--- src/rtl/mem_pixel_streamer_pkg.sv ---
// Shared constants for the pixel streamer: flag bit positions, output FIFO depth
// and controller state encodings.
package mem_pixel_streamer_pkg;

   localparam int FLAG_SOF   = 0;
   localparam int FLAG_EOL   = 1;
   localparam int FLAG_EOF   = 2;
   localparam int NUM_FLAGS  = 3;

   localparam int FIFO_DEPTH = 4;
   localparam int CNT_W      = $clog2(FIFO_DEPTH + 1);

   typedef enum logic [1:0] {
      ST_IDLE  = 2'd0,
      ST_RUN   = 2'd1,
      ST_DRAIN = 2'd2
   } state_e;

endpackage

--- src/rtl/mem_pixel_streamer_stream_fifo.sv ---
// Small synchronous FIFO buffering pixel+flag words between memory capture and
// the output stream. Fall-through read port: dout shows the head entry.
module stream_fifo
   import mem_pixel_streamer_pkg::*;
#(
   parameter int WIDTH = 11
)(
   input  logic             clk,
   input  logic             rst,
   input  logic             push,
   input  logic [WIDTH-1:0] din,
   input  logic             pop,
   output logic [WIDTH-1:0] dout,
   output logic             full,
   output logic             empty,
   output logic [CNT_W-1:0] count
);

   localparam int PTR_W = $clog2(FIFO_DEPTH);

   logic [FIFO_DEPTH-1:0][WIDTH-1:0] mem_q, mem_d;
   logic [PTR_W-1:0]                 wr_ptr_q, wr_ptr_d;
   logic [PTR_W-1:0]                 rd_ptr_q, rd_ptr_d;
   logic [CNT_W-1:0]                 count_q, count_d;
   logic                             do_push, do_pop;

   assign full    = (count_q == CNT_W'(FIFO_DEPTH));
   assign empty   = (count_q == '0);
   assign do_pop  = pop && !empty;
   // A push into a full FIFO is only accepted when the head leaves in the same cycle.
   assign do_push = push && (!full || do_pop);
   assign dout    = mem_q[rd_ptr_q];
   assign count   = count_q;

   always_comb begin
      mem_d    = mem_q;
      wr_ptr_d = wr_ptr_q;
      rd_ptr_d = rd_ptr_q;
      count_d  = count_q;
      if (do_push) begin
         mem_d[wr_ptr_q] = din;
         wr_ptr_d        = wr_ptr_q + 1'b1;
      end
      if (do_pop) begin
         rd_ptr_d = rd_ptr_q + 1'b1;
      end
      case ({do_push, do_pop})
         2'b10:   count_d = count_q + 1'b1;
         2'b01:   count_d = count_q - 1'b1;
         default: count_d = count_q;
      endcase
   end

   always_ff @(posedge clk) begin
      if (rst) begin
         wr_ptr_q <= '0;
         rd_ptr_q <= '0;
         count_q  <= '0;
      end else begin
         wr_ptr_q <= wr_ptr_d;
         rd_ptr_q <= rd_ptr_d;
         count_q  <= count_d;
      end
   end

   always_ff @(posedge clk) begin
      mem_q <= mem_d;
   end

endmodule

--- src/rtl/mem_pixel_streamer.sv ---
// Raster-order ROM reader: issues reads under a FIFO credit limit, carries
// frame flags alongside the read latency and emits pixels on valid/ready.
module mem_pixel_streamer
   import mem_pixel_streamer_pkg::*;
#(
   parameter int ADDR_W    = 4,
   parameter int DATA_W    = 8,
   parameter int IMG_W     = 4,
   parameter int IMG_H     = 4,
   parameter int RD_LAT    = 0,
   parameter int BASE_ADDR = 0
)(
   input  logic              clk,
   input  logic              rst,
   input  logic              start,
   output logic              busy,
   output logic              done,
   output logic [ADDR_W-1:0] mem_addr,
   input  logic [DATA_W-1:0] mem_rdata,
   output logic              m_valid,
   input  logic              m_ready,
   output logic [DATA_W-1:0] m_data,
   output logic              m_sof,
   output logic              m_eol,
   output logic              m_eof
);

   localparam int COL_W = (IMG_W > 1) ? $clog2(IMG_W) : 1;
   localparam int ROW_W = (IMG_H > 1) ? $clog2(IMG_H) : 1;
   localparam int FW    = DATA_W + NUM_FLAGS;

   state_e              state_q, state_d;
   logic [ADDR_W-1:0]   mem_addr_q, mem_addr_d;
   logic [COL_W-1:0]    col_q, col_d;
   logic [ROW_W-1:0]    row_q, row_d;
   logic                issue;
   logic [NUM_FLAGS-1:0] cur_flags;
   logic [CNT_W-1:0]    in_flight;
   logic [CNT_W:0]      credit_used;

   logic                fifo_push, fifo_pop, fifo_full, fifo_empty;
   logic [FW-1:0]       fifo_din, fifo_dout;
   logic [CNT_W-1:0]    fifo_count;

   // Stage 0 is the issue cycle; stage RD_LAT lines up with mem_rdata.
   logic [RD_LAT:0]                 vld_pipe;
   logic [RD_LAT:0][NUM_FLAGS-1:0]  flg_pipe;

   always_comb begin
      cur_flags           = '0;
      cur_flags[FLAG_SOF] = (row_q == '0) && (col_q == '0);
      cur_flags[FLAG_EOL] = (col_q == COL_W'(IMG_W - 1));
      cur_flags[FLAG_EOF] = cur_flags[FLAG_EOL] && (row_q == ROW_W'(IMG_H - 1));
   end

   assign credit_used = {1'b0, fifo_count} + {1'b0, in_flight};

   always_comb begin
      state_d    = state_q;
      mem_addr_d = mem_addr_q;
      col_d      = col_q;
      row_d      = row_q;
      issue      = 1'b0;
      done       = 1'b0;
      case (state_q)
         ST_IDLE: begin
            if (start) begin
               state_d    = ST_RUN;
               mem_addr_d = ADDR_W'(BASE_ADDR);
               col_d      = '0;
               row_d      = '0;
            end
         end
         ST_RUN: begin
            // Reads in flight reserve FIFO space, so capture can never overflow.
            if (credit_used < (CNT_W+1)'(FIFO_DEPTH)) begin
               issue      = 1'b1;
               mem_addr_d = mem_addr_q + 1'b1;
               if (cur_flags[FLAG_EOF]) begin
                  state_d = ST_DRAIN;
               end else if (cur_flags[FLAG_EOL]) begin
                  col_d = '0;
                  row_d = row_q + 1'b1;
               end else begin
                  col_d = col_q + 1'b1;
               end
            end
         end
         ST_DRAIN: begin
            if (fifo_empty && (in_flight == '0)) begin
               done    = 1'b1;
               state_d = ST_IDLE;
            end
         end
         default: state_d = ST_IDLE;
      endcase
   end

   always_ff @(posedge clk) begin
      if (rst) begin
         state_q    <= ST_IDLE;
         mem_addr_q <= ADDR_W'(BASE_ADDR);
         col_q      <= '0;
         row_q      <= '0;
      end else begin
         state_q    <= state_d;
         mem_addr_q <= mem_addr_d;
         col_q      <= col_d;
         row_q      <= row_d;
      end
   end

   assign vld_pipe[0] = issue;
   assign flg_pipe[0] = cur_flags;

   generate
      if (RD_LAT > 0) begin : g_pipe
         logic [RD_LAT:1]                vld_q, vld_d;
         logic [RD_LAT:1][NUM_FLAGS-1:0] flg_q, flg_d;

         always_comb begin
            vld_d = vld_pipe[RD_LAT-1:0];
            flg_d = flg_pipe[RD_LAT-1:0];
         end

         always_ff @(posedge clk) begin
            if (rst) begin
               vld_q <= '0;
               flg_q <= '0;
            end else begin
               vld_q <= vld_d;
               flg_q <= flg_d;
            end
         end

         assign vld_pipe[RD_LAT:1] = vld_q;
         assign flg_pipe[RD_LAT:1] = flg_q;

         always_comb begin
            in_flight = '0;
            for (int i = 1; i <= RD_LAT; i++) begin
               in_flight = in_flight + CNT_W'(vld_q[i]);
            end
         end
      end else begin : g_nopipe
         assign in_flight = '0;
      end
   endgenerate

   assign fifo_push = vld_pipe[RD_LAT];
   assign fifo_din  = {flg_pipe[RD_LAT], mem_rdata};
   assign fifo_pop  = m_valid && m_ready;

   stream_fifo #(.WIDTH(FW)) u_fifo (
      .clk   (clk),
      .rst   (rst),
      .push  (fifo_push),
      .din   (fifo_din),
      .pop   (fifo_pop),
      .dout  (fifo_dout),
      .full  (fifo_full),
      .empty (fifo_empty),
      .count (fifo_count)
   );

   a_no_overflow: assert property (@(posedge clk) disable iff (rst)
      !(fifo_push && fifo_full && !fifo_pop));

   // Outputs read as zero whenever nothing is presented, including after reset.
   assign busy     = (state_q != ST_IDLE);
   assign mem_addr = mem_addr_q;
   assign m_valid  = !fifo_empty;
   assign m_data   = fifo_empty ? '0 : fifo_dout[DATA_W-1:0];
   assign m_sof    = !fifo_empty && fifo_dout[DATA_W + FLAG_SOF];
   assign m_eol    = !fifo_empty && fifo_dout[DATA_W + FLAG_EOL];
   assign m_eof    = !fifo_empty && fifo_dout[DATA_W + FLAG_EOF];

endmodule

--- config.mk ---
export PLATFORM = ihp-sg13g2
export DESIGN_NAME = mem_pixel_streamer
export DESIGN_NICKNAME = d
export VERILOG_FILES = /design/src/rtl/mem_pixel_streamer_pkg.sv /design/src/rtl/mem_pixel_streamer_stream_fifo.sv /design/src/rtl/mem_pixel_streamer.sv
export SDC_FILE = /design/constraint.sdc
export NUM_CORES = 1
export LEC_CHECK = 0
export ABC_CLOCK_PERIOD_IN_PS = 1620
export BUFFER_PORTS_ARGS = -buffer_cell sg13g2_buf_2
export CAP_MARGIN = 30
export CELL_PAD_IN_SITES_DETAIL_PLACEMENT = 1
export CELL_PAD_IN_SITES_GLOBAL_PLACEMENT = 1
export CORE_MARGIN = 25
export CORE_UTILIZATION = 25
export CTS_CLUSTER_DIAMETER = 150
export DETAILED_ROUTE_END_ITERATION = 7
export PLACE_DENSITY = 0.6
export SLEW_MARGIN = 15
export SYNTH_ARGS = -nofsm -noshare
export SYNTH_HDL_FRONTEND = slang
export SYNTH_HIERARCHICAL = 1
export SYNTH_SLANG_ARGS = --single-unit
--- constraint.sdc ---
create_clock -name clk -period 1.62 [get_ports clk]
set_clock_uncertainty 0.2 [all_clocks]
set_input_delay 0 -clock clk [delete_from_list [all_inputs] [get_ports clk]]
set_output_delay 0 -clock clk [all_outputs]
set_load 0.02 [all_outputs]
# Word-level counts from Yosys, hierarchy flattened
# Cells that the tools add are included.
# Widths: inputs -> output; s select.
[op_classes] muxes=28 addsub=7 n_eq_ne=13 reduce_logical=23 n_lt_le_gt_ge=4 bitwise_logic=0 n_mul=0 shifts=0 n_div=0
[op_table] operator="$bwmux 44" n=1
[op_table] operator="$bmux 11 s2" n=1
[op_table] operator="$demux 11 s2" n=1
[op_table] operator="$mux 11" n=2
[op_table] operator="$mux 2" n=11
[op_table] operator="$logic_and 1x1->1" n=9
[op_table] operator="$add 2x1->2 const B" n=4
[op_table] operator="$eq 2x2->1 const B" n=4
[op_table] operator="$mux 4" n=2
[op_table] operator="$mux 8" n=1
[op_table] operator="$ne 2x2->1 const B" n=4
[op_table] operator="$pmux 2 s2" n=2
[op_table] operator="$pmux 4 s2" n=1
[op_table] operator="$reduce_and 4->1" n=2
[op_table] operator="$logic_not 2->1" n=3
[op_table] operator="$lt 2x3->1 const B" n=2
[op_table] operator="$pmux 2 s3" n=1
[op_table] operator="$pmux 3 s2" n=1
[op_table] operator="$reduce_bool 2->1" n=3
[op_table] operator="$reduce_and 5->1" n=1
[op_table] operator="$add 4x1->4 const B" n=1
[op_table] operator="$eq 2x1->1 const B" n=2
[op_table] operator="$mux 1" n=4
[op_table] operator="$ne 2x1->1 const B" n=2
[op_table] operator="9 further kinds" n=10
[totals] latch_bits=0 memories=0 output_inout_bits=18 reg_bits=61 input_bits=12 romBits=0 ramBits=0 elab_cells=86

# Logic depth before layout (Yosys ltp)
# Gate-level depths: netlist of the first run.
[logic_depth] word_depth=8 ltp_mapped=8 mapped_depth_nobuf=6

# Modules after synthesis
# The synthesis of the first run kept the hierarchy.
[by_module_without_submodules] mod="stream_fifo" area_per_inst_um2=4309.2 seq_area_each_um2=2498.4 n_inst=1 cells_per_inst=158
[by_module_without_submodules] mod="mem_pixel_streamer" area_per_inst_um2=1085.0 seq_area_each_um2=489.9 n_inst=1 cells_per_inst=73

# Least setup slack after synthesis of the first run
# Ideal clock, no wire load.
[synth_path] kind="flip-flop to flip-flop" from="register u_fifo.count_q[2] (netlist: u_fifo/count[2])" to="register u_fifo/mem_q[19] (netlist name)" slack_ns=0.024 path_stages_with_launch=8 required_ns=1.299 path_buffers=1 t_arrival_ns=1.275 period_less_slack_ns=1.596 setup_time_ns=0.121 cell_sequence="dfrbpq_1 nor3_1 nor2b_1 or2_1 o21ai_1 nor2_2 buf_8 mux2_1"
[synth_via] elab_chain_len=6 word_cells_on_any_way=11 cone_classes="order compare (1); eq/ne (1); mux (2); reduce/logical (7)"
[synth_rtl] element="from (decl)" line_no="mem_pixel_streamer_stream_fifo.sv:24" rtl="logic [CNT_W-1:0] count_q, count_d;"
[synth_rtl] element="from (signal assigned)" line_no="mem_pixel_streamer_stream_fifo.sv:62" rtl="count_q <= count_d;"
[synth_rtl] element="$logic_not 3->1" line_no="mem_pixel_streamer_stream_fifo.sv:28" rtl="assign empty = (count_q == '0);"
[synth_rtl] element="net fifo_empty" line_no="mem_pixel_streamer.sv:41" rtl="logic fifo_push, fifo_pop, fifo_full, fifo_empty;"
[synth_rtl] element="$logic_not 1->1" line_no="mem_pixel_streamer.sv:172" rtl="assign m_valid = !fifo_empty;"
[synth_rtl] element="$logic_and 1x1->1" line_no="mem_pixel_streamer.sv:152" rtl="assign fifo_pop = m_valid && m_ready;"
[synth_rtl] element="net fifo_pop" line_no="mem_pixel_streamer.sv:41"
[synth_rtl] element="$logic_and 1x1->1" line_no="mem_pixel_streamer_stream_fifo.sv:29" rtl="assign do_pop = pop && !empty;"
[synth_rtl] element="$logic_or 1x1->1" line_no="mem_pixel_streamer_stream_fifo.sv:31" rtl="assign do_push = push && (!full || do_pop);"
[synth_rtl] element="$logic_and 1x1->1" line_no="mem_pixel_streamer_stream_fifo.sv:31"
[synth_rtl] element="to (signal assigned)" line_no="mem_pixel_streamer_stream_fifo.sv:67" rtl="mem_q <= mem_d;"
[synth_rtl] element="to (decl)" line_no="mem_pixel_streamer_stream_fifo.sv:21" rtl="logic [FIFO_DEPTH-1:0][WIDTH-1:0] mem_q, mem_d;"
# The timed path passes the listed nets, and every way through them passes these cells.
# A chain may end at the register's enable or synchronous reset.

# Worst setup path in the final report of the first run
[layout_path] from="register u_fifo.count_q[0] (netlist: u_fifo/count[0])" to="register u_fifo/mem_q[9] (netlist name)"
# The elaborated chain is that of the path after synthesis.

==> results by group, run 1 <==
Run status
  – Status: finished, violations left
  – Failing checks: fanout limit

CTS
  – CTS tree: built
  – Root Driver: buf_8
  – TritonCTS Sinks: 61
  – Reg clk slew, reported paths: 0.03 ns
  – Worst-Skew Late Latency: 0.29 ns
  – H-tree depth: 4
  – CTS Buf Count: 17
  – Max Buffers Root-to-Sink: 2

STA
  – Final-report setup violation count: 0
  – Slew headroom: 82.4%
  – RSZ-0062 raised after global routing: false
  – Hold Fails Final Rpt: 0
  – F_max: 673 MHz
  – Slew Viols, Final: 0
  – Post-Route Setup TNS: 0 ns
  – Max-fanout violation count: 1
  – Period utilization: 91.7%
  – Minimum clock period: 1.49 ns
  – Slew @ Worst Pin: 0.441 ns

Cells and area
  – Most frequent cells in the layout: tiehi (61), dfrbpq_1 (60), mux2_1 (43)
  – Fill cell count: 1402
  – Share of layout cells above drive strength 1: 19.6%
  – Final net count: 373
  – Area Overhead vs Synth: 31.3%
  – Number of diodes: 0
  – Area of the multi-input gates: 2190 sq um
  – Final instance area: 7070 sq um
  – Register area: 2990 sq um
  – Commonest non-fill, non-tap cell in the layout: tiehi

Die
  – Die X: 197 um
  – Rows: 38
  – Core ar.: 21000 sq um
  – Die area: 38700 sq um
  – Initial core utilization: 25.7%
  – Tapcells: 0
  – Top Ports: 30
  – Die height: 197 um

Placement
  – DP HPWL: 7.22 mm
  – PortBufs: 29
  – Placed inst area: 6110 sq um
  – Global placer's final weighted congestion: 0.495

Synthesis
  – Mapped Area: 5390 sq um
  – Mean post-synth cell area: 23.4 sq um
  – Cells after Synth: 230
  – Synth Warn #: 4

Global routing
  – Global-route wire length before repair: 15.3 mm
  – Vias in the first global route: 2257
  – Largest net degree at the start of global routing: 17
  – Global route overflow: 0
  – Antenna violations before repair: 0
  – Total global-route track usage: 3.58%

Routing
  – WL Metal4: 13 um
  – Vias/cell: 5.42
  – Iteration-0 DRC Markers: 59
  – Metal3 WL post-DR: 4.54 mm
  – Top Layer Used: Metal4
  – Vias: 1961
  – Post-route ant nets: 0
  – Wire length per cell: 26.7 um
  – DR DRC count: 0
  – WL final: 9.68 mm
  – Metal2 wire length: 5.13 mm
  – DRT Pass-1 Iters: 4

Worst hold path
  – Hold/Removal Path Class: in -> reg

Worst setup path
  – Worst endpoint data arrival time: 1.45 ns
  – Worst-path maximum fanout: 6
  – Kind of critical path: reg -> reg
  – Critical Path Start Type: flip-flop
  – WP data required: 1.58 ns
  – Crit. End Element: flip-flop

Power and ir drop
  – Pleak: 892 nW
  – Maximum vdd drop: 0.00844 V
  – Pwr Density: 703 nW/um^2

Flow run
  – Max Cap Violations: 0
-- worst max-delay path: stages, from the launching register on --
cell	delay (ns)
dfrbpq_1	0.24
nor3_1	0.08
nor2b_1	0.07
or2_1	0.10
o21ai_1	0.07
buf_2	0.10
nor3_2	0.16
buf_2	0.17
mux2_1	0.17
-- stage by stage --
step                worst slack, ns  hold slack (ns)  instances  utilization, %  power [W]
finish                        0.134           0.0487        362            33.8    0.00497
CTS                          0.0154           0.0392        360            33.6    0.00502
global route                0.00656           0.0325        362            33.8    0.00515
detailed placement           0.0912          -0.0221        329            29.1    0.00293
global placement              0.115          -0.0299        329            29.1    0.00292
floorplan                    0.0238           -0.147        289               -    0.00281
-- registers in the layout (all words and copies together) (netlist names) --
register	cells
u_fifo/rd_ptr_q	2
u_fifo/count	3
u_fifo/mem_q	44
state_q	2
mem_addr	4
u_fifo/wr_ptr_q	2
col_q	2
row_q	2
-- layout make-up --
cell class / count / share of cell area, %
tie cells: 61 / 6.26
inverters: 9 / 0.692
flip-flops and latches: 61 / 42.3
clock buffers: 17 / 10.6
repair buffers: 62 / 9.05
multi-input cells: 149 / 30.9
clock inverters: 3 / 0.231
-- what timing repair did --
item | 4_1_cts | 5_1_grt
setup buffers | 0 | 2
resized for setup | 0 | 4
hold buffers | 11 | 0
endpoints found under the setup margin | 0 | 11
hold endpoints to repair | 49 | 0
-- worst paths after layout --
kind	end	slack (ns)	depth (start not counted)	startpoint
min reg2reg	row_q[1]	0.11	2	row_q[1]
max reg2reg	u_fifo/mem_q[9]	0.13	8	u_fifo/count[0]
max	u_fifo/mem_q[9]	0.13	8	u_fifo/count[0]
min	col_q[1]	0.05	3	rst
-- per-layer routing --
layer	track usage, %	up-vias
Metal3	6.07	5
Metal5	0	-
Metal2	8.50	878
Metal1	-	1078
Metal4	0	0
-- power breakdown --
group          switching (W)  total, W  internal (W)
sequential         0.0000982   0.00251       0.00241
combinational       0.000150  0.000418      0.000268
clock               0.000561   0.00204       0.00148
total               0.000809   0.00497       0.00416
(Power assumes the default switching activity.)
==> run 2: changes to the inputs <==
--- a/config.mk
+++ b/config.mk
@@ -5,7 +5,7 @@
 export SDC_FILE = /design/constraint.sdc
 export NUM_CORES = 1
 export LEC_CHECK = 0
-export ABC_CLOCK_PERIOD_IN_PS = 1620
+export ABC_CLOCK_PERIOD_IN_PS = 1700
 export BUFFER_PORTS_ARGS = -buffer_cell sg13g2_buf_2
 export CAP_MARGIN = 30
 export CELL_PAD_IN_SITES_DETAIL_PLACEMENT = 1
@@ -14,7 +14,7 @@
 export CORE_UTILIZATION = 25
 export CTS_CLUSTER_DIAMETER = 150
 export DETAILED_ROUTE_END_ITERATION = 7
-export PLACE_DENSITY = 0.6
+export PLACE_DENSITY = 0.58
 export SLEW_MARGIN = 15
 export SYNTH_ARGS = -nofsm -noshare
 export SYNTH_HDL_FRONTEND = slang
==> constraint.sdc (replaced) <==
create_clock -name clk -period 1.7 [get_ports clk]
set_clock_uncertainty 0.2 [all_clocks]
set_input_delay 0 -clock clk [delete_from_list [all_inputs] [get_ports clk]]
set_output_delay 0 -clock clk [all_outputs]
set_load 0.02 [all_outputs]
==> run 2 against run 1 <==
  * The flow still finishes with violations (fanout limit)
  * Largest cell class unchanged
  * First-iteration DRC count is 31% higher
  * Power shrank 4.7%
  * Sequential power decreased by 5%
==> results by group, run 2 (synthesis gave the netlist of run 1 again) <==
CTS
  – Reg clk slew, reported paths: 0.03 ns
  – Max Buffers Root-to-Sink: 2
  – CTS Buf Count: 17
  – TritonCTS Sinks: 61
  – Root Driver: buf_8
  – Worst-Skew Late Latency: 0.29 ns
  – H-tree depth: 4
  – CTS tree: built

Routing
  – Iteration-0 DRC Markers: 77
  – WL Metal4: 28 um
  – WL final: 9.63 mm
  – Metal2 wire length: 4.95 mm
  – Vias: 1961
  – Vias/cell: 5.40
  – DR DRC count: 0
  – Metal3 WL post-DR: 4.65 mm
  – Post-route ant nets: 0
  – Wire length per cell: 26.5 um
  – DRT Pass-1 Iters: 4

STA
  – Final-report setup violation count: 0
  – Slew Viols, Final: 0
  – Max-fanout violation count: 1
  – Min Hold Slack: 0.0765 ns
  – Period utilization: 93.8%
  – Hold Fails Final Rpt: 0
  – RSZ-0062 raised after global routing: false
  – Slew @ Worst Pin: 0.353 ns
  – Slew headroom: 85.9%
  – Post-Route Setup TNS: 0 ns
  – F_max: 627 MHz
  – Minimum clock period: 1.60 ns

Worst setup path
  – Critical path's top delay family: buffers and inverters
  – Worst r2r dst: col_q[1]
  – Reg2reg path depth: 7
  – Critical Path Start Type: flip-flop
  – Worst endpoint data arrival time: 1.57 ns
  – Kind of critical path: reg -> reg
  – Critical path cell sequence: buf_1, nand2b_1, a221oi_1, buf_2, and2_1, nor3_2, dlygate4sd3_1
  – Worst-path maximum fanout: 6
  – Slowest stage cell, crit path: dlygate4sd3_1
  – WP data required: 1.67 ns
  – Crit. End Element: flip-flop
  – Max stage delay on crit path: 0.37 ns
  – R2R Path Start: u_fifo/count[2]
  – Buf/Inv on CP: 3
  – Worst R2R Setup Slack: 0.10 ns

Die
  – Die area: 38700 sq um
  – Core ar.: 21000 sq um
  – Top Ports: 30
  – Rows: 38
  – Die X: 197 um
  – Tapcells: 0
  – Die height: 197 um
  – Initial core utilization: 25.7%

Cells and area
  – Reg with most FFs: u_fifo/mem_q
  – Max reg flops: 44
  – Final net count: 374
  – Area Overhead vs Synth: 31.5%
  – Final core occ: 33.8%
  – Fill cell count: 1430
  – Number of diodes: 0
  – Share of layout cells above drive strength 1: 19.3%
  – Most frequent cells in the layout: dfrbpq_1 (61), tiehi (61), mux2_1 (43)

Global routing
  – GRT Metal2 Usage: 8.18%
  – Metal4 Use GR: 0%
  – Global route overflow: 0
  – Largest net degree at the start of global routing: 17
  – Vias in the first global route: 2235
  – Metal3 track demand over resource: 6.12%
  – Antenna violations before repair: 0
  – Total global-route track usage: 3.52%
  – Global-route wire length before repair: 14.9 mm
  – Gr busiest metal: Metal2

Power and ir drop
  – Internal: 0.00397 W
  – Clock power share: 41.2%
  – Switch Pwr: 0.000770 W
  – Sw Share: 16.2%
  – Comb pwr share: 8.4%
  – Maximum vdd drop: 0.00344 V
  – Pwr Density: 669 nW/um^2
  – Pleak: 888 nW
  – Sequential share of power: 50.5%

Worst hold path
  – Worst Hold Endpoint: u_fifo/count[1]
  – Hold/Removal Path Class: in -> reg
  – HP Start: rst
  – Cell depth of the worst min-delay path: 3

Placement
  – PortBufs: 29
  – Global placer's final weighted congestion: 0.496
  – DP HPWL: 6.95 mm

Run status
  – Failing checks: fanout limit
  – Status: finished, violations left

Flow run
  – Max Cap Violations: 0
[run 2: cell count changes in the layout (fill, tap and decap cells not counted), sizes merged]
cell,previous run,this run
dlygate4sd3,11,12
[run 2: stage by stage]
stage | power (W) | area (sq um) | instances | setup slack, ns
after global routing | 0.00490 | 7080 | 363 | 0.0222
after floorplan | 0.00268 | 5820 | 289 | 0.104
after CTS | 0.00479 | 7060 | 361 | 0.0250
final | 0.00474 | 7080 | 363 | 0.105
after detailed placement | 0.00279 | 6100 | 329 | 0.158
after global placement | 0.00278 | 6100 | 329 | 0.166
[run 2: area by class of cell]
cell class	instances	area [sq um]	share of cell area [%]
multi-input combinational	149	2190	30.9
tie	61	443	6.25
inverter	9	49.0	0.692
clock buffer	17	749	10.6
sequential	61	2990	42.2
timing repair buffer	63	651	9.20
clock inverter	3	16.3	0.231
[run 2: worst reg2reg max path: stages (launching register included)]
cell	delay, ns
dfrbpq_1	0.22
buf_1	0.14
nand2b_1	0.14
a221oi_1	0.16
buf_2	0.12
and2_1	0.09
nor3_2	0.04
dlygate4sd3_1	0.37
[run 2: routing by layer]
| metal | up-vias | part of all wire [%] |
|---|---|---|
| Metal4 | 0 | 0.29 |
| Metal5 | - | 0 |
| Metal2 | 874 | 51 |
| Metal1 | 1083 | - |
| Metal3 | 4 | 48 |
[run 2: power groups by stage]
stage               logic [W]  clock network, W  registers, W
CTS                  0.000399           0.00199       0.00239
global placement     0.000374                 0       0.00241
detailed placement   0.000377                 0       0.00241
global route         0.000437           0.00205       0.00241
floorplan            0.000303                 0       0.00238
finish               0.000397           0.00195       0.00239
[run 2: worst max-delay path by stage]
stage,startpoint,to,cells after the start
after detailed placement,state_q[1],u_fifo/mem_q[5],6
after global routing,u_fifo/count[2],col_q[1],7
after CTS,u_fifo/count[2],m_data[2],6
after global placement,u_fifo/count[2],u_fifo/mem_q[8],7
final,u_fifo/count[2],col_q[1],7
after floorplan,u_fifo/count[2],u_fifo/mem_q[19],7
[run 2: repair_timing]
action                                 in CTS  in global routing
endpoints found under the hold margin      49                  0
setup endpoints to repair                   0                  8
setup buffers                               0                  2
gates resized for setup                     0                  2
hold buffers                               12                  0
